This run uses the IHP SG13G2 PDK with a modified .lib file. The gates' delay, capacitance and power values were changed, so the results differ from those of the original IHP SG13G2. The other PDK files (.lef, .gds, wire RC) are unchanged.

[src/rtl/seg_pkg.sv]
// Shared constants and the hex-to-7-segment decoder for the debug display.
package seg_pkg;
    localparam int         NDIG    = 8;
    localparam logic [7:0] SEG_OFF = 8'hFF;
    localparam logic [7:0] AN_OFF  = 8'hFF;

    // Active-low segment pattern, bit order g,f,e,d,c,b,a.
    function automatic logic [6:0] hex7(input logic [3:0] nib);
        logic [6:0] seg;
        case (nib)
            4'h0:    seg = 7'h40;
            4'h1:    seg = 7'h79;
            4'h2:    seg = 7'h24;
            4'h3:    seg = 7'h30;
            4'h4:    seg = 7'h19;
            4'h5:    seg = 7'h12;
            4'h6:    seg = 7'h02;
            4'h7:    seg = 7'h78;
            4'h8:    seg = 7'h00;
            4'h9:    seg = 7'h10;
            4'hA:    seg = 7'h08;
            4'hB:    seg = 7'h03;
            4'hC:    seg = 7'h46;
            4'hD:    seg = 7'h21;
            4'hE:    seg = 7'h06;
            default: seg = 7'h0E;
        endcase
        return seg;
    endfunction
endpackage

[src/rtl/seg_display_ctrl_if.sv]
// Board-facing signal bundle of the debug display: button, debug words, display drive.
// Handshake: none; words are sampled levels, SEG/AN/sel are registered and valid every cycle.
interface seg_display_ctrl_if;
    logic        btn0;
    logic [31:0] word0;
    logic [31:0] word1;
    logic [31:0] word2;
    logic [31:0] word3;
    logic [7:0]  SEG;
    logic [7:0]  AN;
    logic [1:0]  sel;
    logic        dbg_level;

    modport master (
        output btn0, word0, word1, word2, word3,
        input  SEG, AN, sel, dbg_level
    );

    modport slave (
        input  btn0, word0, word1, word2, word3,
        output SEG, AN, sel, dbg_level
    );
endinterface

[src/rtl/btn_debounce.sv]
// Button conditioner: 2-FF synchroniser, stable-level debouncer and a one-cycle press pulse.
module btn_debounce #(
    parameter int DEB_CYC = 1_000_000
) (
    input  logic clk,
    input  logic reset,
    input  logic din,
    output logic level,
    output logic press
);
    localparam int CNT_W = (DEB_CYC > 1) ? $clog2(DEB_CYC) : 1;

    logic             r_sync1;
    logic             r_sync2;
    logic             r_level;
    logic             r_press;
    logic [CNT_W-1:0] r_cnt;

    // The level flips only after DEB_CYC consecutive disagreeing samples;
    // a single agreeing sample restarts the count.
    always_ff @(posedge clk or posedge reset) begin
        if (reset) begin
            r_sync1 <= 1'b0;
            r_sync2 <= 1'b0;
            r_level <= 1'b0;
            r_press <= 1'b0;
            r_cnt   <= '0;
        end else begin
            r_sync1 <= din;
            r_sync2 <= r_sync1;
            r_press <= 1'b0;
            if (r_sync2 == r_level) begin
                r_cnt <= '0;
            end else if (r_cnt == CNT_W'(DEB_CYC - 1)) begin
                r_level <= r_sync2;
                r_press <= r_sync2;
                r_cnt   <= '0;
            end else begin
                r_cnt <= r_cnt + CNT_W'(1);
            end
        end
    end

    assign level = r_level;
    assign press = r_press;
endmodule

[src/rtl/seg_display_ctrl.sv]
// 8-digit hex debug display: button-stepped word selector, per-frame snapshot and
// time-multiplexed digit scanner with blanking at the start of every digit slot.
module seg_display_ctrl
    import seg_pkg::*;
#(
    parameter int NUM_WORDS = 4,
    parameter int SCAN_BITS = 17,
    parameter int BLANK_CYC = 16,
    parameter int DEB_CYC   = 1_000_000
) (
    input  logic              clk,
    input  logic              reset,
    seg_display_ctrl_if.slave bus
);
    localparam int         OFS_BITS = SCAN_BITS - 3;
    localparam logic [1:0] LAST_SEL = 2'(NUM_WORDS - 1);

    logic                 w_level;
    logic                 w_press;
    logic [1:0]           r_sel;
    logic [SCAN_BITS-1:0] r_scan;
    logic [31:0]          r_snap;
    logic [31:0]          w_word;
    logic [31:0]          w_frame;
    logic [2:0]           w_digit;
    logic [OFS_BITS-1:0]  w_ofs;
    logic [3:0]           w_nib;
    logic                 w_blank;
    logic [NDIG-1:0]      r_an;
    logic [7:0]           r_seg;
    logic [NDIG-1:0]      w_an_next;
    logic [7:0]           w_seg_next;

    btn_debounce #(.DEB_CYC(DEB_CYC)) u_debounce (
        .clk   (clk),
        .reset (reset),
        .din   (bus.btn0),
        .level (w_level),
        .press (w_press)
    );

    always_ff @(posedge clk or posedge reset) begin
        if (reset) begin
            r_sel <= 2'd0;
        end else if (w_press) begin
            r_sel <= (r_sel == LAST_SEL) ? 2'd0 : r_sel + 2'd1;
        end
    end

    // Indices beyond NUM_WORDS are never reached by r_sel; they fold onto word0.
    always_comb begin
        w_word = bus.word0;
        case (r_sel)
            2'd0:    w_word = bus.word0;
            2'd1:    w_word = bus.word1;
            2'd2:    w_word = (NUM_WORDS > 2) ? bus.word2 : bus.word0;
            default: w_word = (NUM_WORDS > 3) ? bus.word3 : bus.word0;
        endcase
    end

    always_ff @(posedge clk or posedge reset) begin
        if (reset) begin
            r_scan <= '0;
            r_snap <= '0;
        end else begin
            r_scan <= r_scan + SCAN_BITS'(1);
            if (r_scan == '0) begin
                r_snap <= w_word;
            end
        end
    end

    // At scan==0 the snapshot is being loaded, so the decoder sees the incoming word.
    always_comb begin
        w_digit    = r_scan[SCAN_BITS-1 -: 3];
        w_ofs      = r_scan[OFS_BITS-1:0];
        w_frame    = (r_scan == '0) ? w_word : r_snap;
        w_nib      = w_frame[{w_digit, 2'b00} +: 4];
        w_blank    = (32'(w_ofs) < 32'(BLANK_CYC));
        w_an_next  = AN_OFF;
        w_seg_next = SEG_OFF;
        if (!w_blank) begin
            w_an_next  = ~(NDIG'(1) << w_digit);
            w_seg_next = {({1'b0, r_sel} == w_digit) ? 1'b0 : 1'b1, hex7(w_nib)};
        end
    end

    always_ff @(posedge clk or posedge reset) begin
        if (reset) begin
            r_an  <= AN_OFF;
            r_seg <= SEG_OFF;
        end else begin
            r_an  <= w_an_next;
            r_seg <= w_seg_next;
        end
    end

    assign bus.AN        = r_an;
    assign bus.SEG       = r_seg;
    assign bus.sel       = r_sel;
    assign bus.dbg_level = w_level;
endmodule
[src/flat_wrapper.sv]
// flat-port wrapper written by rule: the top's interface ports become plain ports
module seg_display_ctrl_flat import seg_pkg::*;
#(
    parameter int NUM_WORDS = 4,
    parameter int SCAN_BITS = 17,
    parameter int BLANK_CYC = 16,
    parameter int DEB_CYC   = 1_000_000
)
  (clk, reset, bus_btn0, bus_word0, bus_word1, bus_word2, bus_word3, bus_SEG, bus_AN, bus_sel, bus_dbg_level);
  seg_display_ctrl_if bus_i ();
  input  logic clk;
  input  logic reset;
  input wire logic [$bits(bus_i.btn0)-1:0] bus_btn0;
  input wire logic [$bits(bus_i.word0)-1:0] bus_word0;
  input wire logic [$bits(bus_i.word1)-1:0] bus_word1;
  input wire logic [$bits(bus_i.word2)-1:0] bus_word2;
  input wire logic [$bits(bus_i.word3)-1:0] bus_word3;
  output wire logic [$bits(bus_i.SEG)-1:0] bus_SEG;
  output wire logic [$bits(bus_i.AN)-1:0] bus_AN;
  output wire logic [$bits(bus_i.sel)-1:0] bus_sel;
  output wire logic [$bits(bus_i.dbg_level)-1:0] bus_dbg_level;
  assign bus_i.btn0 = bus_btn0;
  assign bus_i.word0 = bus_word0;
  assign bus_i.word1 = bus_word1;
  assign bus_i.word2 = bus_word2;
  assign bus_i.word3 = bus_word3;
  assign bus_SEG = bus_i.SEG;
  assign bus_AN = bus_i.AN;
  assign bus_sel = bus_i.sel;
  assign bus_dbg_level = bus_i.dbg_level;
  seg_display_ctrl #(.NUM_WORDS(NUM_WORDS), .SCAN_BITS(SCAN_BITS), .BLANK_CYC(BLANK_CYC), .DEB_CYC(DEB_CYC)) u_core (.clk(clk), .reset(reset), .bus(bus_i));
endmodule
[config.mk]
export PLATFORM = ihp-sg13g2
export DESIGN_NAME = seg_display_ctrl_flat
export DESIGN_NICKNAME = d
export VERILOG_FILES = /design/src/rtl/seg_pkg.sv /design/src/rtl/seg_display_ctrl_if.sv /design/src/rtl/btn_debounce.sv /design/src/rtl/seg_display_ctrl.sv /design/src/flat_wrapper.sv
export SDC_FILE = /design/constraint.sdc
export NUM_CORES = 1
export LEC_CHECK = 0
export BUFFER_PORTS_ARGS = -buffer_cell sg13g2_buf_4
export CAP_MARGIN = 10
export CORE_MARGIN = 22
export CORE_UTILIZATION = 45
export CTS_CLUSTER_SIZE = 7
export DETAILED_ROUTE_END_ITERATION = 16
export LIB_FILES = /design/modified/sg13g2_stdcell_typ_1p20V_25C.lib
export PLACE_DENSITY = 0.7
export SLEW_MARGIN = 20
export SYNTH_ARGS = -nofsm -noshare
export SYNTH_HDL_FRONTEND = slang
export SYNTH_HIERARCHICAL = 1
export SYNTH_SLANG_ARGS = --single-unit
[constraint.sdc]
create_clock -name clk -period 2.8 [get_ports clk]
set_input_delay 0.56 -clock clk [delete_from_list [all_inputs] [get_ports clk]]
set_output_delay 0.56 -clock clk [all_outputs]
set_load 0.05 [all_outputs]
[ihp-sg13g2_excerpts/config.mk]
# From ihp-sg13g2/config.mk (excerpt)
# The design's config.mk overrides what is set with ?=.
export DONT_USE_CELLS += \
sg13g2_lgcp_1 \
sg13g2_sighold \
sg13g2_slgcp_1 \
sg13g2_dfrbp_2
export IO_PLACER_V ?= Metal2
export IO_PLACER_H ?= Metal3
export MIN_ROUTING_LAYER    ?= Metal2
export MAX_ROUTING_LAYER    ?= Metal5
[ihp-sg13g2_excerpts/tech.lef]
# From ihp-sg13g2/lef/sg13g2_tech.lef (excerpt)
LAYER Metal1
  TYPE ROUTING ;
  DIRECTION HORIZONTAL ;
  PITCH 0.42 ;
  WIDTH 0.16 ;
END Metal1
LAYER Metal2
  TYPE ROUTING ;
  DIRECTION VERTICAL ;
  PITCH 0.48 ;
  WIDTH 0.20 ;
END Metal2
LAYER Metal3
  TYPE ROUTING ;
  DIRECTION HORIZONTAL ;
  PITCH 0.42 ;
  WIDTH 0.20 ;
END Metal3
LAYER Metal4
  TYPE ROUTING ;
  DIRECTION VERTICAL ;
  PITCH 0.48 ;
  WIDTH 0.20 ;
END Metal4
LAYER Metal5
  TYPE ROUTING ;
  DIRECTION HORIZONTAL ;
  PITCH 0.42 ;
  WIDTH 0.20 ;
END Metal5
# From ihp-sg13g2/lef/sg13g2_stdcell.lef (excerpt)
SITE CoreSite
  CLASS CORE ;
  SIZE 0.48 BY 3.78 ;
END CoreSite
[ihp-sg13g2_excerpts/setRC.tcl]
# From ihp-sg13g2/setRC.tcl (excerpt)
# kohm/um and pF/um, for estimates until the routed wires are extracted.
set_layer_rc -layer Metal2 -resistance 2.53519E-03 -capacitance 1.69121E-04
set_layer_rc -layer Metal3 -resistance 1.54329E-03 -capacitance 1.82832E-04
set_layer_rc -layer Metal4 -resistance 6.31424E-04 -capacitance 1.66454E-04
set_layer_rc -layer Metal5 -resistance 6.84051E-04 -capacitance 8.57431E-05
set_wire_rc -signal -resistance 2.07259E-03 -capacitance 1.73072E-04
set_wire_rc -clock -resistance 2.48603E-03 -capacitance 1.44812E-04
[ihp-sg13g2_excerpts/modified/cells.lib]
/* modified .lib (not the original values) */
/* An excerpt, not the whole library; the values are the modified ones that the flow read. Cells:
   for some kinds of gate, the type with the most instances after synthesis (run 1). It also covers
   part of the worst setup path after synthesis (run 1). Delay tables are given for some arcs of
   that path, cut to the rows and columns near its slews and loads. Of an arc's conditions, only
   those that set its delay on the path are kept. Further tables are examples, with their first few
   index points only. Other cells, attributes and tables are omitted. */
/* /design/modified/sg13g2_stdcell_typ_1p20V_25C.lib (modified) */
library (sg13g2_stdcell_typ_1p20V_25C) {
  delay_model : table_lookup;
  capacitive_load_unit (1,pf);
  leakage_power_unit : "1pW";
  time_unit : "1ns";
  voltage_unit : "1V";
  nom_voltage : 1.2;
  power_lut_template (POWER_7x7ds1) {
    variable_1 : input_transition_time;
    variable_2 : total_output_net_capacitance;
  }
  lu_table_template (TIMING_DELAY_7x7ds1) {
    variable_1 : input_net_transition;
    variable_2 : total_output_net_capacitance;
  }
  power_lut_template (passive_POWER_7x1ds1) {
    variable_1 : input_transition_time;
  }
  cell (sg13g2_a21oi_1) {
    area : 9.072;
    cell_leakage_power : 180.874;
    pin (Y) {
      direction : "output";
      function : "!((A1*A2)+B1)";
    }
    pin (A1) {
      direction : "input";
      capacitance : 0.00247141;
      rise_capacitance : 0.00244845;
      fall_capacitance : 0.00249437;
    }
    pin (A2) {
      direction : "input";
      capacitance : 0.00250058;
      rise_capacitance : 0.00253857;
      fall_capacitance : 0.00246259;
    }
    pin (B1) {
      direction : "input";
      capacitance : 0.0023602;
      rise_capacitance : 0.00241802;
      fall_capacitance : 0.00230239;
    }
  }
  cell (sg13g2_a221oi_1) {
    area : 14.5152;
    pin (Y) {
      direction : "output";
      function : "!((A1*A2)+(B1*B2)+C1)";
      timing () {
        related_pin : "A2";
        timing_sense : negative_unate;
        timing_type : combinational;
        when : "(A1 * B1 * !B2 * !C1)";
        cell_rise (TIMING_DELAY_7x7ds1) {
          index_1 ("0.0186, 0.0966");
          index_2 ("0.001, 0.0234");
          values ( \
            "0.0628691, 0.168688", \
            "0.0789106, 0.185396" \
          );
        }
      }
      timing () {
        related_pin : "B1";
        timing_sense : negative_unate;
        timing_type : combinational;
        when : "(A1 * !A2 * B2 * !C1)";
        cell_rise (TIMING_DELAY_7x7ds1) {
          index_1 ("0.0186, 0.0966, 0.174");
          index_2 ("0.001, 0.0234");
          values ( \
            "0.0505809, 0.157003", \
            "0.0647156, 0.172754", \
            "0.0750406, 0.186516" \
          );
        }
      }
    }
    pin (A1) {
      direction : "input";
      capacitance : 0.00243257;
      rise_capacitance : 0.00241182;
      fall_capacitance : 0.00245332;
    }
    pin (A2) {
      direction : "input";
      capacitance : 0.00246203;
      rise_capacitance : 0.00250162;
      fall_capacitance : 0.00242244;
    }
    pin (B1) {
      direction : "input";
      capacitance : 0.00239811;
      rise_capacitance : 0.00239129;
      fall_capacitance : 0.00240494;
    }
    pin (B2) {
      direction : "input";
      capacitance : 0.00247688;
      rise_capacitance : 0.0025299;
      fall_capacitance : 0.00242387;
    }
    pin (C1) {
      direction : "input";
      capacitance : 0.00234184;
      rise_capacitance : 0.00240536;
      fall_capacitance : 0.00227831;
    }
  }
  cell (sg13g2_and2_1) {
    area : 9.072;
    pin (X) {
      direction : "output";
      function : "(A*B)";
      timing () {
        related_pin : "B";
        timing_sense : positive_unate;
        timing_type : combinational;
        cell_rise (TIMING_DELAY_7x7ds1) {
          index_1 ("0.0186, 0.0966, 0.174");
          index_2 ("0.001, 0.0234");
          values ( \
            "0.0382668, 0.0754418", \
            "0.0549623, 0.0925636", \
            "0.0663444, 0.104593" \
          );
        }
      }
    }
    pin (A) {
      direction : "input";
      capacitance : 0.00261884;
      rise_capacitance : 0.0026207;
      fall_capacitance : 0.00261696;
    }
    pin (B) {
      direction : "input";
      capacitance : 0.0026122;
      rise_capacitance : 0.00266718;
      fall_capacitance : 0.00255722;
    }
  }
  cell (sg13g2_and4_1) {
    area : 14.5152;
    cell_leakage_power : 241.535;
    pin (X) {
      direction : "output";
      function : "(A*B*C*D)";
    }
    pin (A) {
      direction : "input";
      capacitance : 0.00244086;
      rise_capacitance : 0.00242709;
      fall_capacitance : 0.00245463;
    }
    pin (B) {
      direction : "input";
      capacitance : 0.00257066;
      rise_capacitance : 0.00260617;
      fall_capacitance : 0.00253515;
    }
    pin (C) {
      direction : "input";
      capacitance : 0.00256593;
      rise_capacitance : 0.00261102;
      fall_capacitance : 0.00252083;
    }
    pin (D) {
      direction : "input";
      capacitance : 0.00257412;
      rise_capacitance : 0.00262894;
      fall_capacitance : 0.0025193;
    }
  }
  cell (sg13g2_buf_1) {
    area : 7.2576;
    cell_leakage_power : 281.308;
    pin (X) {
      direction : "output";
      function : "A";
      timing () {
        related_pin : "A";
        timing_sense : positive_unate;
        timing_type : combinational;
        cell_rise (TIMING_DELAY_7x7ds1) {
          index_1 ("0.0186, 0.0966, 0.174");
          index_2 ("0.001, 0.0234");
          values ( \
            "0.0328026, 0.0761079", \
            "0.054763, 0.0984905", \
            "0.0685001, 0.112714" \
          );
        }
      }
    }
    pin (A) {
      direction : "input";
      capacitance : 0.00219549;
      rise_capacitance : 0.00222395;
      fall_capacitance : 0.00216703;
    }
  }
  cell (sg13g2_dfrbpq_1) {
    area : 48.9888;
    cell_leakage_power : 627.935;
    pin (Q) {
      direction : "output";
      function : "IQ";
      timing () {
        related_pin : "CLK";
        timing_sense : non_unate;
        timing_type : rising_edge;
        cell_rise (TIMING_DELAY_7x7ds1) {
          index_1 ("0.0186, 0.0966, 0.174");
          index_2 ("0.001, 0.0234, 0.039");
          values ( \
            "0.118797, 0.168383, 0.201303", \
            "0.147351, 0.197374, 0.230382", \
            "0.16686, 0.21679, 0.24979" \
          );
        }
      }
    }
    pin (CLK) {
      direction : "input";
      capacitance : 0.00285277;
      rise_capacitance : 0.00305843;
      fall_capacitance : 0.00261283;
      internal_power () {
        rise_power (passive_POWER_7x1ds1) {
          index_1 ("0.0186, 0.0966, 0.174");
          values ( \
            "0.0128143, 0.0123662, 0.0123968" \
          );
        }
      }
    }
    pin (D) {
      direction : "input";
      capacitance : 0.00146221;
      rise_capacitance : 0.00145182;
      fall_capacitance : 0.00147261;
    }
    pin (RESET_B) {
      direction : "input";
      capacitance : 0.00523926;
      rise_capacitance : 0.00524949;
      fall_capacitance : 0.00523073;
    }
    ff (IQ,IQN) {
      clear : "RESET_B'";
      clocked_on : "CLK";
      next_state : "D";
    }
  }
  cell (sg13g2_inv_1) {
    area : 5.4432;
    cell_leakage_power : 101.435;
    pin (Y) {
      direction : "output";
      function : "!(A)";
      timing () {
        related_pin : "A";
        timing_sense : negative_unate;
        timing_type : combinational;
        cell_rise (TIMING_DELAY_7x7ds1) {
          index_1 ("0.0186, 0.0966, 0.174");
          index_2 ("0.001, 0.0234");
          values ( \
            "0.0108993, 0.0449954", \
            "0.0211117, 0.0675109", \
            "0.0262134, 0.0853459" \
          );
        }
      }
    }
    pin (A) {
      direction : "input";
      capacitance : 0.00246601;
      rise_capacitance : 0.00251051;
      fall_capacitance : 0.00242151;
    }
  }
  cell (sg13g2_mux4_1) {
    area : 38.1024;
    cell_leakage_power : 697.463;
    pin (X) {
      direction : "output";
      function : "(A0*(!S0*!S1))+(A1*(S0*!S1))+(A2*(!S0*S1))+(A3*(S0*S1))";
      timing () {
        related_pin : "A2";
        timing_sense : positive_unate;
        timing_type : combinational;
        cell_rise (TIMING_DELAY_7x7ds1) {
          index_1 ("0.0186, 0.0966, 0.174");
          index_2 ("0.001, 0.0234");
          values ( \
            "0.0769338, 0.120466", \
            "0.095249, 0.138832", \
            "0.110528, 0.154658" \
          );
        }
      }
      internal_power () {
        related_pin : "S1";
        rise_power (POWER_7x7ds1) {
          index_1 ("0.0186, 0.0966, 0.174");
          index_2 ("0.001, 0.0234");
          values ( \
            "0.0102623, 0.0106752", \
            "0.0106672, 0.0111673", \
            "0.0110425, 0.0114208" \
          );
        }
      }
    }
    pin (A0) {
      direction : "input";
      capacitance : 0.00300499;
      rise_capacitance : 0.00305195;
      fall_capacitance : 0.00295803;
    }
    pin (A1) {
      direction : "input";
      capacitance : 0.00298052;
      rise_capacitance : 0.00302459;
      fall_capacitance : 0.00293646;
    }
    pin (A2) {
      direction : "input";
      capacitance : 0.00300353;
      rise_capacitance : 0.00304862;
      fall_capacitance : 0.00295844;
    }
    pin (A3) {
      direction : "input";
      capacitance : 0.00307023;
      rise_capacitance : 0.00311406;
      fall_capacitance : 0.0030264;
    }
    pin (S0) {
      direction : "input";
      capacitance : 0.00890868;
      rise_capacitance : 0.0106171;
      fall_capacitance : 0.00720025;
    }
    pin (S1) {
      direction : "input";
      capacitance : 0.00541949;
      rise_capacitance : 0.00547916;
      fall_capacitance : 0.00535982;
    }
  }
  cell (sg13g2_nand2_1) {
    area : 7.2576;
    cell_leakage_power : 126.743;
    pin (Y) {
      direction : "output";
      function : "!(A*B)";
      timing () {
        related_pin : "A";
        timing_sense : negative_unate;
        timing_type : combinational;
        cell_rise (TIMING_DELAY_7x7ds1) {
          index_1 ("0.0186, 0.0966, 0.174");
          index_2 ("0.001, 0.0234");
          values ( \
            "0.0168113, 0.0642766", \
            "0.0323421, 0.0958396", \
            "0.0400927, 0.120848" \
          );
        }
      }
    }
    pin (A) {
      direction : "input";
      capacitance : 0.00213559;
      rise_capacitance : 0.00216645;
      fall_capacitance : 0.00210472;
    }
    pin (B) {
      direction : "input";
      capacitance : 0.00220381;
      rise_capacitance : 0.00229106;
      fall_capacitance : 0.00211655;
    }
  }
  cell (sg13g2_nor2_1) {
    area : 7.2576;
    cell_leakage_power : 200.675;
    pin (Y) {
      direction : "output";
      function : "!(A+B)";
    }
    pin (A) {
      direction : "input";
      capacitance : 0.00297987;
      rise_capacitance : 0.00295194;
      fall_capacitance : 0.0030078;
    }
    pin (B) {
      direction : "input";
      capacitance : 0.00286068;
      rise_capacitance : 0.00293291;
      fall_capacitance : 0.00278843;
    }
  }
  cell (sg13g2_nor3_1) {
    area : 9.072;
    pin (Y) {
      direction : "output";
      function : "!(A+B+C)";
      timing () {
        related_pin : "B";
        timing_sense : negative_unate;
        timing_type : combinational;
        cell_fall (TIMING_DELAY_7x7ds1) {
          index_1 ("0.0186, 0.0966");
          index_2 ("0.001, 0.0234, 0.039");
          values ( \
            "0.0196993, 0.0553037, 0.079313", \
            "0.0399818, 0.0888588, 0.11464" \
          );
        }
      }
    }
    pin (A) {
      direction : "input";
      capacitance : 0.00295076;
      rise_capacitance : 0.00291073;
      fall_capacitance : 0.00299078;
    }
    pin (B) {
      direction : "input";
      capacitance : 0.00296181;
      rise_capacitance : 0.0029524;
      fall_capacitance : 0.00297124;
    }
    pin (C) {
      direction : "input";
      capacitance : 0.00284078;
      rise_capacitance : 0.00291666;
      fall_capacitance : 0.00276491;
    }
  }
  cell (sg13g2_o21ai_1) {
    area : 9.072;
    cell_leakage_power : 201.358;
    pin (Y) {
      direction : "output";
      function : "!((A1+A2)*B1)";
      timing () {
        related_pin : "A1";
        timing_sense : negative_unate;
        timing_type : combinational;
        cell_rise (TIMING_DELAY_7x7ds1) {
          index_1 ("0.0186, 0.0966, 0.174");
          index_2 ("0.001, 0.0234, 0.039");
          values ( \
            "0.0614942, 0.205737, 0.304505", \
            "0.0877204, 0.235549, 0.334578", \
            "0.104773, 0.261064, 0.360455" \
          );
        }
      }
    }
    pin (A1) {
      direction : "input";
      capacitance : 0.00236009;
      rise_capacitance : 0.00242493;
      fall_capacitance : 0.00229524;
    }
    pin (A2) {
      direction : "input";
      capacitance : 0.00233842;
      rise_capacitance : 0.00246928;
      fall_capacitance : 0.00220756;
    }
    pin (B1) {
      direction : "input";
      capacitance : 0.00224674;
      rise_capacitance : 0.00230973;
      fall_capacitance : 0.00218375;
    }
  }
  cell (sg13g2_or2_1) {
    area : 9.072;
    pin (X) {
      direction : "output";
      function : "(A+B)";
      timing () {
        related_pin : "A";
        timing_sense : positive_unate;
        timing_type : combinational;
        cell_fall (TIMING_DELAY_7x7ds1) {
          index_1 ("0.0186, 0.0966");
          index_2 ("0.001, 0.0234, 0.039");
          values ( \
            "0.0871646, 0.147933, 0.1818", \
            "0.114763, 0.176305, 0.210201" \
          );
        }
      }
    }
    pin (A) {
      direction : "input";
      capacitance : 0.00264156;
      rise_capacitance : 0.00263145;
      fall_capacitance : 0.00265166;
    }
    pin (B) {
      direction : "input";
      capacitance : 0.00245792;
      rise_capacitance : 0.00251339;
      fall_capacitance : 0.00240244;
    }
  }
  cell (sg13g2_or3_1) {
    area : 12.7008;
    cell_leakage_power : 303.588;
    pin (X) {
      direction : "output";
      function : "(A+B+C)";
    }
    pin (A) {
      direction : "input";
      capacitance : 0.00277583;
      rise_capacitance : 0.00278715;
      fall_capacitance : 0.00276452;
    }
    pin (B) {
      direction : "input";
      capacitance : 0.00270456;
      rise_capacitance : 0.00274389;
      fall_capacitance : 0.00266524;
    }
    pin (C) {
      direction : "input";
      capacitance : 0.0025713;
      rise_capacitance : 0.00267435;
      fall_capacitance : 0.00246825;
    }
  }
  cell (sg13g2_xnor2_1) {
    area : 14.5152;
    cell_leakage_power : 260.988;
    pin (Y) {
      direction : "output";
      function : "!(A^B)";
      timing () {
        related_pin : "A";
        timing_sense : non_unate;
        timing_type : combinational;
        cell_rise (TIMING_DELAY_7x7ds1) {
          index_1 ("0.0186, 0.0966");
          index_2 ("0.001, 0.0234, 0.039");
          values ( \
            "0.0337256, 0.115577, 0.171335", \
            "0.0508014, 0.135521, 0.191505" \
          );
        }
      }
      internal_power () {
        related_pin : "B";
        rise_power (POWER_7x7ds1) {
          index_1 ("0.0186, 0.0966");
          index_2 ("0.001, 0.0234");
          values ( \
            "0.0101024, 0.0100604", \
            "0.00967419, 0.0098744" \
          );
        }
      }
    }
    pin (A) {
      direction : "input";
      capacitance : 0.0053407;
      rise_capacitance : 0.00537223;
      fall_capacitance : 0.00530917;
    }
    pin (B) {
      direction : "input";
      capacitance : 0.00483389;
      rise_capacitance : 0.00485413;
      fall_capacitance : 0.00481366;
    }
  }
}
Results with the modified .lib:
Word level (Yosys, flattened, before mapping)

Memories as Yosys holds them, arrays and structs flattened.
Index checks and enable logic that the tools add are counted.

Output and inout bits: 19
ROM bits: 112
Word-level logic and storage cells: 38
Register bits: 91
Memories kept: 1
Bits of input ports: 131

Multiplexer cells: 10
$add $sub $neg: 3
Eq/ne operators: 6
Order comparisons: 1
Reduce and logical (&&, ||, !) cells: 3
Shift operators: 2
Bitwise gates (word level): 2

Memories:

| name             | depth | bits a word | rd ports | clocked after memory_dff | write ports | line          | text |
|---|---|---|---|---|---|---|---|
| (name not given) | 16    | 7           | 1        | 0                        | 0           | seg_pkg.sv:10 | `case (nib)` |

Operators by type and width:

| kind                                                | number |
|---|---|
| one-hot mux 32 bit (3 select lines)                 | 1 |
| two-way mux 20 bit                                  | 2 |
| two-way mux 32 bit                                  | 1 |
| indexed part select 32 x 6 -> 4 bit                 | 1 |
| adder 20 x 1 -> 20 bit, second input constant       | 1 |
| == test 20 bit, second input constant               | 1 |
| adder 17 x 1 -> 17 bit, second input constant       | 1 |
| logical NOT 17 bit                                  | 1 |
| two-way mux 8 bit                                   | 2 |
| < comparator 14 x 5 -> 1 bit, second input constant | 1 |
| inverter 8 bit                                      | 1 |
| left shift 1 x 3 -> 8 bit, first input constant     | 1 |
| == test 2 bit, second input constant                | 2 |
| == test 2 x 3 -> 1 bit                              | 1 |
| two-way mux 1 bit                                   | 3 |
| adder 2 x 1 -> 2 bit, second input constant         | 1 |
| == test 2 x 1 -> 1 bit, second input constant       | 1 |
| logical NOT 2 bit                                   | 1 |
| two-way mux 2 bit                                   | 1 |
| AND reduction 2 bit                                 | 1 |
| == test 1 bit                                       | 1 |
| inverter 1 bit                                      | 1 |

Depth between registers and ports, before layout

Gate-level depths: netlist (run 1).
An unclocked memory read counts as a cell.

Depth in word-level cells: 6
Depth in mapped cells: 13

Hierarchy

The synthesis (run 1) kept the hierarchy.

Modules (own cells, without submodules):

| module           | seq. area each (µm²) | cells each | times used | area an instance (µm²) |
|---|---|---|---|---|
| seg_display_ctrl | 3,282.2              | 347        | 1          | 7,134.2 |
| btn_debounce     | 1,175.7              | 116        | 1          | 2,073.9 |

Least setup slack after synthesis (run 1)

No wires, ideal clock.

Kind: in2reg
Start: input bus_word1[10]
End: register u_core.r_seg[3], in the netlist u_core/bus.SEG[3]
Stages on the path: 9
Data arrival time: 1,174 ps
Data required time: 2,705 ps
Setup slack: 1,531 ps
Library setup time: 95 ps
Cell sequence: mux4_1 nor4_1 or3_1 a221oi_1 and2_1 buf_1 nor3_1 or2_1 a221oi_1

Cells in the longest elaborated chain, start to end: 5

RTL lines:

| element                             | line                   | text |
|---|---|---|
| from (decl)                         | flat_wrapper.sv:15     | `input wire logic [$bits(bus_i.word1)-1:0] bus_word1;` |
| one-hot mux 32 bit (3 select lines) | seg_display_ctrl.sv:53 | `case (r_sel)` |
| two-way mux 32 bit                  | seg_display_ctrl.sv:77 | `w_frame = (r_scan == '0) ? w_word : r_snap;` |
| indexed part select 32 x 6 -> 4 bit | seg_display_ctrl.sv:78 | `w_nib = w_frame[{w_digit, 2'b00} +: 4];` |
| memory read (16 x 7 bit)            | -                      |  |
| two-way mux 8 bit                   | seg_display_ctrl.sv:82 | `if (!w_blank) begin` |
| to (signal assigned)                | seg_display_ctrl.sv:94 | `r_seg <= w_seg_next;` |
| to (decl)                           | seg_display_ctrl.sv:30 | `logic [7:0] r_seg;` |

Every way passes these cells.
A chain may end at the register's enable or synchronous reset.

Worst setup path after layout (run 1)

Start: register u_core.r_scan[4]
End: register u_core.r_seg[1], in the netlist u_core/bus.SEG[1]

Cells in the longest elaborated chain, start to end: 5

RTL lines:

| element                             | line                   | text |
|---|---|---|
| from (decl)                         | seg_display_ctrl.sv:21 | `logic [SCAN_BITS-1:0] r_scan;` |
| from (signal assigned)              | seg_display_ctrl.sv:66 | `r_scan <= r_scan + SCAN_BITS'(1);` |
| logical NOT 17 bit                  | seg_display_ctrl.sv:77 |  |
| two-way mux 32 bit                  | seg_display_ctrl.sv:77 |  |
| named net u_core.w_frame[28]        | seg_display_ctrl.sv:24 | `logic [31:0] w_frame;` |
| indexed part select 32 x 6 -> 4 bit | seg_display_ctrl.sv:78 |  |
| memory read (16 x 7 bit)            | -                      |  |
| two-way mux 8 bit                   | seg_display_ctrl.sv:82 |  |

The timed path passes the listed nets, and every way through them passes these cells.

The excerpt's cells in the synthesized netlist (run 1)

Cells by type:

| library cell                  | number | total area (µm²) |
|---|---|---|
| dfrbpq_1                      | 91     | 4,458.0 |
| nor2_1                        | 50     | 362.9 |
| inv_1                         | 43     | 234.1 |
| mux4_1                        | 34     | 1,295.5 |
| nand2_1                       | 29     | 210.5 |
| xnor2_1                       | 27     | 391.9 |
| o21ai_1                       | 20     | 181.4 |
| buf_1                         | 16     | 116.1 |
| a21oi_1                       | 14     | 127.0 |
| a221oi_1                      | 11     | 159.7 |
| nor3_1                        | 10     | 90.7 |
| and4_1                        | 6      | 87.1 |
| and2_1                        | 5      | 45.4 |
| or3_1                         | 4      | 50.8 |
| or2_1                         | 4      | 36.3 |
| types not in the excerpt (19) | 99     | 1,360.8 |
| all cells                     | 463    | 9,208.0 |

Cell delays on the worst setup path before layout (run 1)

No wires, ideal clock.

Kind: in2reg
Arrival at the input port: 0.5600 ns

Arc by arc:

| library cell | timing arc | edges        | slew at the input (ns) | fanout | output load (pF) | arc delay (ns) | arrival at the output (ns) |
|---|---|---|---|---|---|---|---|
| mux4_1       | A2 -> X    | rise -> rise | 0.0000                 | 2      | 0.0060           | 0.0823         | 0.6423 |
| nor4_1       | D -> Y     | rise -> fall | 0.0258                 | 1      | 0.0027           | 0.0229         | 0.6652 |
| or3_1        | B -> X     | fall -> fall | 0.0223                 | 1      | 0.0024           | 0.1261         | 0.7913 |
| a221oi_1     | B1 -> Y    | fall -> rise | 0.0306                 | 2      | 0.0071           | 0.0817         | 0.8730 |
| and2_1       | B -> X     | rise -> rise | 0.0840                 | 1      | 0.0022           | 0.0543         | 0.9273 |
| buf_1        | A -> X     | rise -> rise | 0.0135                 | 5      | 0.0153           | 0.0590         | 0.9862 |
| nor3_1       | B -> Y     | rise -> fall | 0.0471                 | 1      | 0.0026           | 0.0301         | 1.0163 |
| or2_1        | A -> X     | fall -> fall | 0.0199                 | 1      | 0.0024           | 0.0915         | 1.1078 |
| a221oi_1     | A2 -> Y    | fall -> rise | 0.0247                 | 1      | 0.0014           | 0.0663         | 1.1741 |

Data arrival time: 1.1741 ns
Data required time: 2.7054 ns
Setup slack: 1.5314 ns

Results with the modified .lib:
==> results.txt, run 1 <==
The run finished, with violations left. The final reports fail on fanout limit. Ranked by total cell area, the synthesized netlist is headed by dfrbpq_1 48%, mux4_1 14%, mux2_1 5.5%, xnor2_1 4.3%, nor2_1 3.9%. The number of global-route vias before repair is around 4300. The synthesized design spends more area on one cell type than any other, namely dfrbpq_1.

The floorplan step defined a die boundary enclosing about 35000 um2. The number of nets produced by synthesis came out at just under 600. The total number of tap cells came out at 0. The proportion of power drawn by combinational gates came out at 6.8%. The mux share of post-synthesis cell area came out at 19.8%.

After filler insertion, the fill cell instance count of the layout stands at approximately 950. The total leakage power is ~1200 nW. For this block, the via count after detailed routing is about 4000. After detailed routing, the number of remaining DRC violations is 0. The hold buffer count at cts came out at 0. The power density normalized to cell area is about 330 nW/um2. The cell internal power dissipation came out at between 3 and 4 mW.

The congestion estimate from routability-driven global placement came to between 0.5 and 0.6. The warning count from the yosys run is 5. The cell count after synthesis came out at around 460. The largest net degree at the start of global routing is 17. After detailed routing, the total wire length is roughly 20000 um.

The max-fanout violation count is 1. The area of combinational cells with multiple inputs is roughly 4200 um2. The HPWL reported at the end of detailed placement came out at ~17000 um. The synthesized-area fraction occupied by ao, oa, aoi and oai cells came out at 5.62%.

The share of layout cells above drive strength 1 is ~27%. Grouping stages by cell kind, the critical path spends the most delay in simple AND/OR/NAND/NOR gates. The accumulated negative setup slack came out at 0 ps. Once layout is done, the placed cells without fillers occupy 12100 um2. The synthesized netlist devotes 5.83% of its cell area to XOR and XNOR gates. The area growth from synthesis to final layout is 31.7%.

The number of antenna violations at the first check in global routing is 0. The register area came out at between 4000 and 5000 um2. After synthesis, the netlist uses 34 different library cells. The basic-gate share of the synthesized area counting and, or, nand and nor cells came out at 14.4%. The worst hold slack is ~140 ps. The largest voltage drop on the vdd net is between 6 and 7 mV. In this run the standard cell core region covers ~20000 um2. The maximum level of the CTS H-tree came out at 4.

The wire length of the first global-routing pass came out at slightly above 30000 um. The largest stage delay on the critical path is around 280 ps. The total iterations of the first detailed-routing run came out at 4. The critical path capture point type is a flop. Along the worst path, the maximum fanout reaches 8. The number of placement rows came out at 37.

The top cell type by area accounts for between 40% and 50% of the synthesized area. The overall power consumption is roughly 4 mW. The cell type with the highest occurrence count on the critical path is buf_1.

By area, the combinational part of the netlist is dominated by multiplexers. The library cells used most frequently in the layout, excluding fill and tap cells, are 149 x buf_4, 91 x dfrbpq_1, 50 x nor2_1. The total buffers and inverters traversed by the critical path is 3. The buffer cell driving the clock tree root is buf_8. In the global route stage, overall resource usage came out at 7.85%.

The number of gates resized after CTS was 0. After the first detailed-routing iteration, the DRC count stood at about 320. The mapped cell area is 9210 um2. The number of max-slew violations in the final report came to 0.

The worst path uses between 60 and 70% of the clock period. The global-route congestion overflow total is 0. The via density per instance came out at about 6.2.

The relative slew slack is 88.2%. For this design, the slowest cell found on the critical path is nand4_1. The synthesized area per cell came out at around 20 um2. The library cell used most frequently in the layout, excluding fill and tap cells, is buf_4.

For this design the top-level I/O count stands at 150. The number of placed instances, taps included is just over 600. Clock tree synthesis inserted a total of 17 buffers. The insertion delay to the later sink of the worst-skew pair came out at between 150 and 200 ps. The total of max-cap violations came out at 0.

The final critical path time including I/O delays and setup came out at 1680 ps. Of the total power, the clock network draws about two fifths. The classification of the worst setup path is reg -> reg. STA classifies the critical path startpoint as a flop. The final layout contains 769 nets.

The worst-margin pin slew is 297 ps. The core utilization of the finished layout came out at around three fifths. The mean routed wirelength per cell came out at 31.2 um. Of the total power, registers draw about half.

The hold violation count in the final report is 0. The post-route worst setup slack is 1120 ps. TritonCTS built the clock tree. The number of buffers inserted to repair setup after CTS is 0. Once the floorplan was initialized, standard cells occupied between 40% and 50% of the core. Counting flops and latches in the post-synthesis netlist gives between 90 and 100. Across the routed clock network, the largest skew measured is slightly below 20 ps. Data on the critical path is required at its endpoint by ~2900 ps. The critical path arrival is ~1800 ps. Net switching is 11.9% of the power.

Setup repair after global routing left no endpoint under its margin. The worst hold path belongs to the class reg -> reg. The number of port buffers is 149. CTS saw ~90 sinks.

The height of the die is between 150 and 200 um. The setup-violating endpoint count in the final report came out at 0. The switching power came out at between 0.4 and 0.5 mW. The antenna diode count is 0.

The final cell count without fillers is between 600 and 700. The worst slack at placement is approximately 1200 ps. Traced cell by cell, the critical path runs through nor4_2 > nand4_1 > nor2_2 > buf_1 > buf_1 > mux2_1 > a21oi_1 > a221oi_1 > buf_1 > nor2_1 > a21o_1 > a221oi_1. The placed standard-cell area came out at 11300 um2. The maximum clock insertion buffer count came out at 2. Static timing analysis puts the maximum clock frequency at between 500 and 600 MHz. The clock-pin slew on the worst setup and hold paths came out at around 20 ps.

The width of the die came out at ~190 um. The count of nets left with antenna violations after detail routing came out at 0. The sequential element share of the synthesized area came out at 48.4%.
power by group through the flow:
stage	Combinational, mW	Sequential [mW]	Clock, mW
final	0.274	2.06	1.67
after global routing	0.291	2.06	1.73
after CTS	0.276	2.06	1.69
after detailed placement	0.274	2.07	0
after global placement	0.269	2.07	0
after floorplan	0.100	2.07	0
cells by family (layout without fill, tap and decap cells):
family	count (synthesis)	after routing
xor+xnor	37	37
mux	63	63
compound gates	49	49
simple gates	150	150
buf+inv	73	251
flops	91	91
Yosys cell counts, drive strengths merged:
master / instances
dfrbpq: 91
nor2: 51
inv: 43
mux4: 34
nand2: 31
buf: 30
mux2: 29
xnor2: 27
o21ai: 20
a21oi: 14
nand3: 12
a221oi: 11
nor3: 10
xor2: 10
nor4: 9
nand4: 8
and4: 6
and2: 5
nand2b: 5
or2: 4
or3: 4
a21o: 3
nand3b: 2
a22oi: 1
and3: 1
nor2b: 1
or4: 1
per-layer routing:
| metal | part of all wire (%) | vias to the layer above | track usage, % | wire, um |
|---|---|---|---|---|
| Metal5 | 0 | - | 0 | 0 |
| Metal4 | 2.0 | 0 | 0 | 407 |
| Metal3 | 41 | 67 | 11.7 | 8280 |
| Metal2 | 57 | 1845 | 20.8 | 11300 |
| Metal1 | - | 2093 | - | - |
sequential cells by signal, summed over array words and instances, names as in the netlist:
name	count
u_core/u_debounce/r_sync2	1
u_core/u_debounce/r_sync1	1
u_core/r_scan	17
u_core/u_debounce/r_cnt	20
u_core/u_debounce/level	1
u_core/bus.sel	2
u_core/u_debounce/press	1
u_core/bus.SEG	8
u_core/r_snap	32
u_core/bus.AN	8
layout make-up:
cell class	instances	share of cell area [%]
multi-input cells	299	34.7
repair buffers	186	20.1
inverters	43	1.93
clock buffers	22	6.55
flip-flops and latches	91	36.8
final timing paths:
path | to | start | cells past startpoint | slack, ps
worst max-delay path | u_core/bus.SEG[1] | u_core/r_scan[4] | 12 | 1120
worst min-delay path | u_core/u_debounce/r_sync2 | u_core/u_debounce/r_sync1 | 0 | 140
worst max register to register | u_core/bus.SEG[1] | u_core/r_scan[4] | 12 | 1120
worst min register to register | u_core/u_debounce/r_sync2 | u_core/u_debounce/r_sync1 | 0 | 140
max in group asynchronous | u_core/r_scan[1] | reset | 6 | 1600
min in group asynchronous | u_core/r_snap[6] | reset | 2 | 590
Note: power is estimated with default switching activity, not from simulation.
==> run 2, diff against run 1 <==
- PLACE_DENSITY: 0.7 -> 0.73
- clock period: 2.8 -> 1.4 ns (I/O delays scaled with it)
Results with the modified .lib:
==> run 2 against run 1 <==
Compared with the run above:
- the run still ends with fanout limit unresolved
- clock skew is 12 ps lower
- sequential cell count stayed put
- clock-buffer cell count stayed put
- final cell count is 0.94% higher
- critical path type unchanged
==> results.txt, run 2 (same netlist as run 1, synthesis figures left out) <==
The flow ran to the end, but the final reports show violations. The final reports fail on fanout limit. The insertion delay to the later sink of the worst-skew pair is roughly 180 ps. The max-fanout violation count came out at 1.

In this run, the combinational gates consume 6.9% of the power. The total buffers and inverters traversed by the critical path came out at 1. STA classifies the critical path startpoint as a flop. The switching power is approximately 0.94 mW. The hold violation count in the final report came out at 0.

The largest individual stage delay along the critical path comes from the cell dfrbpq_1. The H-tree was split into 4 levels. The cell internal power dissipation came out at 7.06 mW. The worst hold path belongs to the class reg -> reg. The number of instances resized during post-cts repair came out at 0. Hold repair after CTS inserted 0 buffers. The power density normalized to cell area came out at 657 nW/um2. The via density per instance came out at between 6 and 7.

The kind of cell with the highest combined delay along the critical path is simple AND/OR/NAND/NOR gates. The library cell used most frequently in the layout, excluding fill and tap cells, is buf_4. The number of global-route vias before repair came to between 4000 and 5000. The HPWL reported at the end of detailed placement is ~17000 um. The register with the most flip-flops in the final layout is u_core/r_snap. 0 antenna diodes ended up in the layout. The largest registers in the layout are u_core/r_snap x32, u_core/u_debounce/r_cnt x20, u_core/r_scan x17. Of the total power, the share spent switching nets is a little under an eighth. The clock arrives with 8.03 ps of skew. The DRC violation count after routing is 0.

The largest voltage drop on the vdd net came out at between 9 and 10 mV. Excluding fillers, the count of instances in the completed layout stands at roughly 650. At the pin with the least slew margin, the transition time is between 200 and 250 ps. The area of the placeable core came out at approximately 20000 um2.

The overall track demand over capacity in global routing is 7.73%. The accumulated negative setup slack came out at 0 ps. The number of instances on the worst hold path is 0. Setup repair after global routing left no endpoint under its margin. The number of placed instances, taps included is approximately 630. By instance count, the cell type seen most on the critical path is a221oi_1. In this run the most critical hold path is launched from u_core/u_debounce/r_sync1. The clock network is responsible for a little over two fifths of the overall power.

The final weighted congestion in routability-driven placement is 0.602. For hold timing, the worst endpoint is u_core/u_debounce/r_sync2. The height of the die came out at around 190 um. The final critical-path share of the clock period came out at 93.1%. The clock drives a little over 90 sinks. Setup violations remaining at the end of the flow were counted as 0. Counting the buffers created by CTS gives 17. Data arrives at the worst endpoint at about 1400 ps. STA classifies the critical path endpoint as a flop.

The global-route congestion overflow total came out at 0. The maximum clock insertion buffer count came out at 2. After layout, the minimum clock period comes to 1300 ps. The number of antenna violations at the first check in global routing came out at 0. The number of top-level pins is 150. In this run the critical register-to-register path is captured at u_core/bus.SEG[5]. The achievable frequency came out at between 700 and 800 MHz. The reg-to-reg setup timing slack came out at between 90 and 100 ps. Max-cap violations in this run came to 0.

The total leakage power is 1180 nW. The total iterations of the first detailed-routing run is 4. The area enclosed by the die boundary is 35000 um2.

The required time at the worst-slack endpoint is about 1500 ps. The violation count after the first detailed-routing iteration is roughly 240. In the final layout, the share of cells above drive strength 1 is 27.5%. The relative slew slack came out at 91.5%. Relative to the synthesized area, the layout overhead comes to 32.3%. The largest stage delay on the critical path is roughly 160 ps. The width of the die came out at 187 um.

Counting the fill cells in the layout gives around 990. The number of port buffers came out at approximately 150. Traced cell by cell, the critical path runs through nor4_2 > nand4_1 > nor2_2 > buf_1 > a21oi_1 > a221oi_1 > nand2_2 > nor2_1 > o21ai_1 > a221oi_1.

The clock tree from TritonCTS is built. The aggregate routed wire length came out at roughly 20000 um. The number of buffers inserted to repair setup after CTS came out at 0. The critical path runs through a total of 10 cells. The starting utilization of the core area is 46.2%. The number of cells on the worst reg-to-reg path is 10.

The sequential power share came out at 51.5%. The post-layout net count is between 700 and 800. The largest net degree at the start of global routing came out at 17. The flip-flop count of the largest register after layout is 32. In the layout the commonest cells are 149 x buf_4, 91 x dfrbpq_1, 50 x nor2_1. The wire length of the first global-routing pass came out at between 20000 and 30000 um.

The total number of tap cells came out at 0. The classification of the worst setup path is reg -> reg. The clock-pin slew on the worst setup and hold paths is 20 ps. The count of nets left with antenna violations after detail routing came out at 0.

CTS placed an instance of buf_8 at the clock tree root. The number of max-slew violations in the final report is 0. In this run the worst path has a maximum fanout of 6. The total via count after detailed routing came out at around 4000. In this run the critical register-to-register path is launched from u_core/r_scan[4].

The floorplan has 37 rows. The mean routed wirelength per cell came out at 30.8 um.
[run 2: cell types whose count changed in the layout (fill, tap and decap cells not counted), sizes merged]
| cell | change |
|---|---|
| buf | +6 |
[run 2: layout make-up]
cell class,count,area [um2],share of cell area [%]
clock buffers,22,795,6.52
inverters,43,234,1.92
multi-input cells,299,4210,34.5
flip-flops and latches,91,4460,36.6
repair buffers,192,2490,20.5
[run 2: metal layers]
layer	wire [um]	up-vias	global-route usage (%)	share of wire, %
Metal1	-	2105	-	-
Metal3	8140	73	11.6	41
Metal2	11400	1780	20.3	57
Metal4	397	0	0.0655	2.0
Metal5	0	-	0	0
[run 2: stage by stage]
| stage | worst slack (ps) | instance area (um2) | hold WS, ps | utilization [%] | total power, mW |
|---|---|---|---|---|---|
| floorplan | 231 | 9210 | 139 | - | 4.34 |
| global placement | 163 | 11400 | 140 | 57.1 | 4.68 |
| detailed placement | 117 | 11400 | 143 | 57.1 | 4.70 |
| CTS | 116 | 12200 | 147 | 61.1 | 8.04 |
| global route | 7.53 | 12200 | 149 | 61.1 | 8.17 |
| finish | 96.7 | 12200 | 145 | 61.1 | 8.01 |
[run 2: power by group through the flow]
stage          Sequential, mW  Combinational, mW  Clock, mW
2_1_floorplan            4.14              0.200          0
3_3_place_gp             4.14              0.538          0
3_5_place_dp             4.14              0.551          0
4_1_cts                  4.13              0.553       3.36
5_1_grt                  4.13              0.582       3.46
6_report                 4.13              0.549       3.33
[run 2: worst max path at each step]
stage,start,to,slack (ps)
2_1_floorplan,u_core/bus.sel[1],u_core/bus.SEG[3],230
3_3_place_gp,u_core/r_scan[4],u_core/bus.SEG[1],160
3_5_place_dp,u_core/r_scan[4],u_core/bus.SEG[5],120
4_1_cts,u_core/r_scan[4],u_core/bus.SEG[5],120
5_1_grt,u_core/r_scan[4],u_core/bus.SEG[5],8
6_report,u_core/r_scan[4],u_core/bus.SEG[5],100
==> run 3, diff against run 2 <==
- RECOVER_POWER: default -> 50
Results with the modified .lib:
==> run 3 against run 2 <==
Compared with the run above:
- the flow still finishes with violations (fanout limit)
- clock power about the same
- final area about the same
- register-to-register slack about the same
- maximum frequency is essentially flat
- largest cell class unchanged
- worst setup slack improved by 1.1 ps
- largest power group unchanged
- die area stayed put
- utilization about the same
==> results.txt, run 3 (same netlist as run 1, synthesis figures left out) <==
The flow ran to the end, but the final reports show violations. The final reports fail on fanout limit. The post-route worst setup slack came out at 97.9 ps. In the final timing run, aggregate negative setup slack is 0 ps.

Net switching is 11.8% of the power. The Metal4 layer wire length in the routed design is 342 um. The largest fanout on the critical path came out at 6. The maximum level of the CTS H-tree is 4. The sequential power share came out at 51.5%. The end of the worst register-to-register path is u_core/bus.SEG[5]. Setup violations remaining at the end of the flow were counted as 0. The number of global-route vias before repair came to approximately 4200. The core utilization of the finished layout is 61.1%. After global routing the overflow that remains totals 0. The wire length of the first global-routing pass came out at around 30000 um. The violation count after the first detailed-routing iteration came out at ~240.

The die is between 150 and 200 um wide. The total leakage power came out at roughly 1200 nW. The height of the die came out at ~190 um. The total of max-cap violations is 0.

The max-fanout violation count is 1. The worst slack at placement is 117 ps. The clock network accounts for around two fifths of the total power.

The total iterations of the first detailed-routing run is 4. The mean routed wirelength per cell came out at just over 30 um. The via density per instance is approximately 6.1.

The overall track demand over capacity in global routing came out at around 7.7%. The highest signal layer in the routed design is Metal4. The area of the placeable core came out at ~20000 um2. The number of top-level pins came out at 150. The largest registers in the layout are u_core/r_snap x32, u_core/u_debounce/r_cnt x20, u_core/r_scan x17. The cell internal power dissipation came out at 7.06 mW.

The flip-flop count of the largest register after layout came out at 32. The number of clock buffers added by TritonCTS is 17. STA classifies the critical path startpoint as a flop. The critical path capture point type is a flop.

The tightest hold path in the finished design has a slack of approximately 150 ps. Counting every sink on the clock net gives between 90 and 100. The post-route Metal2 wirelength is 11500 um. 0 antenna diodes ended up in the layout.

The largest net degree at the start of global routing is 17. The aggregate routed wire length is ~20000 um. The maximum clock insertion buffer count came out at 2. The number of instances resized during post-cts repair came out at 0.

In the layout the commonest cells are 147 x buf_4, 91 x dfrbpq_1, 50 x nor2_1. The worst hold path begins at u_core/u_debounce/r_sync1. The HPWL reported at the end of detailed placement is around 17000 um.

The hold buffer count at cts is 0. The post-layout net count came out at 775. The share of layout cells above drive strength 1 is between 20 and 30%.

After detailed routing, the number of remaining DRC violations is 0. The cell count of the worst reg-to-reg path is 10. The area enclosed by the die boundary is between 30000 and 40000 um2.

Leaving out fill and tap cells, the most frequent cell in the layout is buf_4. The number of buffers inserted to repair setup after CTS is 0. The flow inserted 0 tap cells. At the pin with the least slew margin, the transition time is roughly 210 ps. TritonCTS built the clock tree. The number of antenna violations at the first check in global routing came to 0. The number of placement rows is 37. The relative slew slack is 91.5%. Ranked by flip-flop count, first place goes to u_core/r_snap. The proportion of power drawn by combinational gates is under 10%. The number of max-slew violations in the final report is 0. The buffer cell driving the clock tree root is buf_8.

The area growth from synthesis to final layout is 32.2%. The critical path arrival is around 1400 ps. For the worst setup path, the data required time is 1480 ps. The reg-to-reg setup timing slack came out at roughly 98 ps.

The insertion delay to the later sink of the worst-skew pair came out at roughly 180 ps. The Metal3 layer wire length in the routed design is around 8100 um. The largest voltage drop on the vdd net came out at around 9.4 mV.

The total via count after detailed routing is between 3000 and 4000. Of the available clock period, the critical path in the final layout requires between 90 and 100%. Dividing total power by cell area gives a power density of around 660 nW/um2. The count of nets left with antenna violations after detail routing came out at 0. At the end of routability-driven placement, the weighted congestion stood at approximately 0.60. The worst hold path belongs to the class reg -> reg. The number of instances on the worst hold path came out at 0.

The final critical path time including I/O delays and setup came out at around 1300 ps. The placed standard-cell area is roughly 11000 um2. Setup repair after global routing left no endpoint under its margin. The largest clock skew in the final design is 8.03 ps.

The achievable frequency is between 700 and 800 MHz. The worst setup path is of the reg -> reg kind. The hold violation count in the final report is 0. In this run the critical register-to-register path is launched from u_core/r_scan[0]. The clock-pin slew on the worst setup and hold paths is 20 ps. The starting utilization of the core area came out at 46.2%. The sink of the worst hold path is u_core/u_debounce/r_sync2. For this design the total switching power over the nets is around 0.94 mW.

The number of port buffers came out at 149. The cell area after layout came out at 12200 um2.
-- run 3: worst max-delay path: stages (launching register included) --
cell and delay [ps]:
dfrbpq_1 160, nor4_1 180, nand2_2 100, nor2_2 120, buf_1 110, a21oi_1 50
a221oi_1 130, nand2_2 80, nor2_1 120, o21ai_1 90, a221oi_1 70
-- run 3: worst max path at each step --
stage	from	endpoint	slack, ps	cells after the start
4_1_cts	u_core/r_scan[4]	u_core/bus.SEG[5]	120	10
6_report	u_core/r_scan[0]	u_core/bus.SEG[5]	100	10
3_3_place_gp	u_core/r_scan[4]	u_core/bus.SEG[1]	160	11
2_1_floorplan	u_core/bus.sel[1]	u_core/bus.SEG[3]	230	10
5_1_grt	u_core/r_scan[4]	u_core/bus.SEG[5]	8	11
3_5_place_dp	u_core/r_scan[4]	u_core/bus.SEG[5]	120	11
-- run 3: stage by stage --
stage | std cells | total power [mW]
3_5_place_dp | 625 | 4.70
3_3_place_gp | 625 | 4.68
6_report | 647 | 8.01
5_1_grt | 647 | 8.17
4_1_cts | 647 | 8.04
2_1_floorplan | 463 | 4.34
-- run 3: layer usage --
| metal | global-route usage [%] | vias up |
|---|---|---|
| Metal1 | - | 2106 |
| Metal2 | 20.3 | 1781 |
| Metal3 | 11.6 | 61 |
| Metal4 | 0.0655 | 0 |
| Metal5 | 0 | - |
-- run 3: cell type report --
cell class / instances / area (um2)
sequential: 91 / 4460
clock buffer: 22 / 795
inverter: 43 / 234
timing repair buffer: 192 / 2480
multi-input combinational: 299 / 4210
fill: 985 / 7760
-- run 3: power groups by stage --
| stage | clock [mW] | sequential (mW) | combinational, mW |
|---|---|---|---|
| final | 3.33 | 4.13 | 0.547 |
| after floorplan | 0 | 4.14 | 0.200 |
| after global placement | 0 | 4.14 | 0.538 |
| after CTS | 3.36 | 4.13 | 0.553 |
| after global routing | 3.46 | 4.13 | 0.580 |
| after detailed placement | 0 | 4.14 | 0.551 |
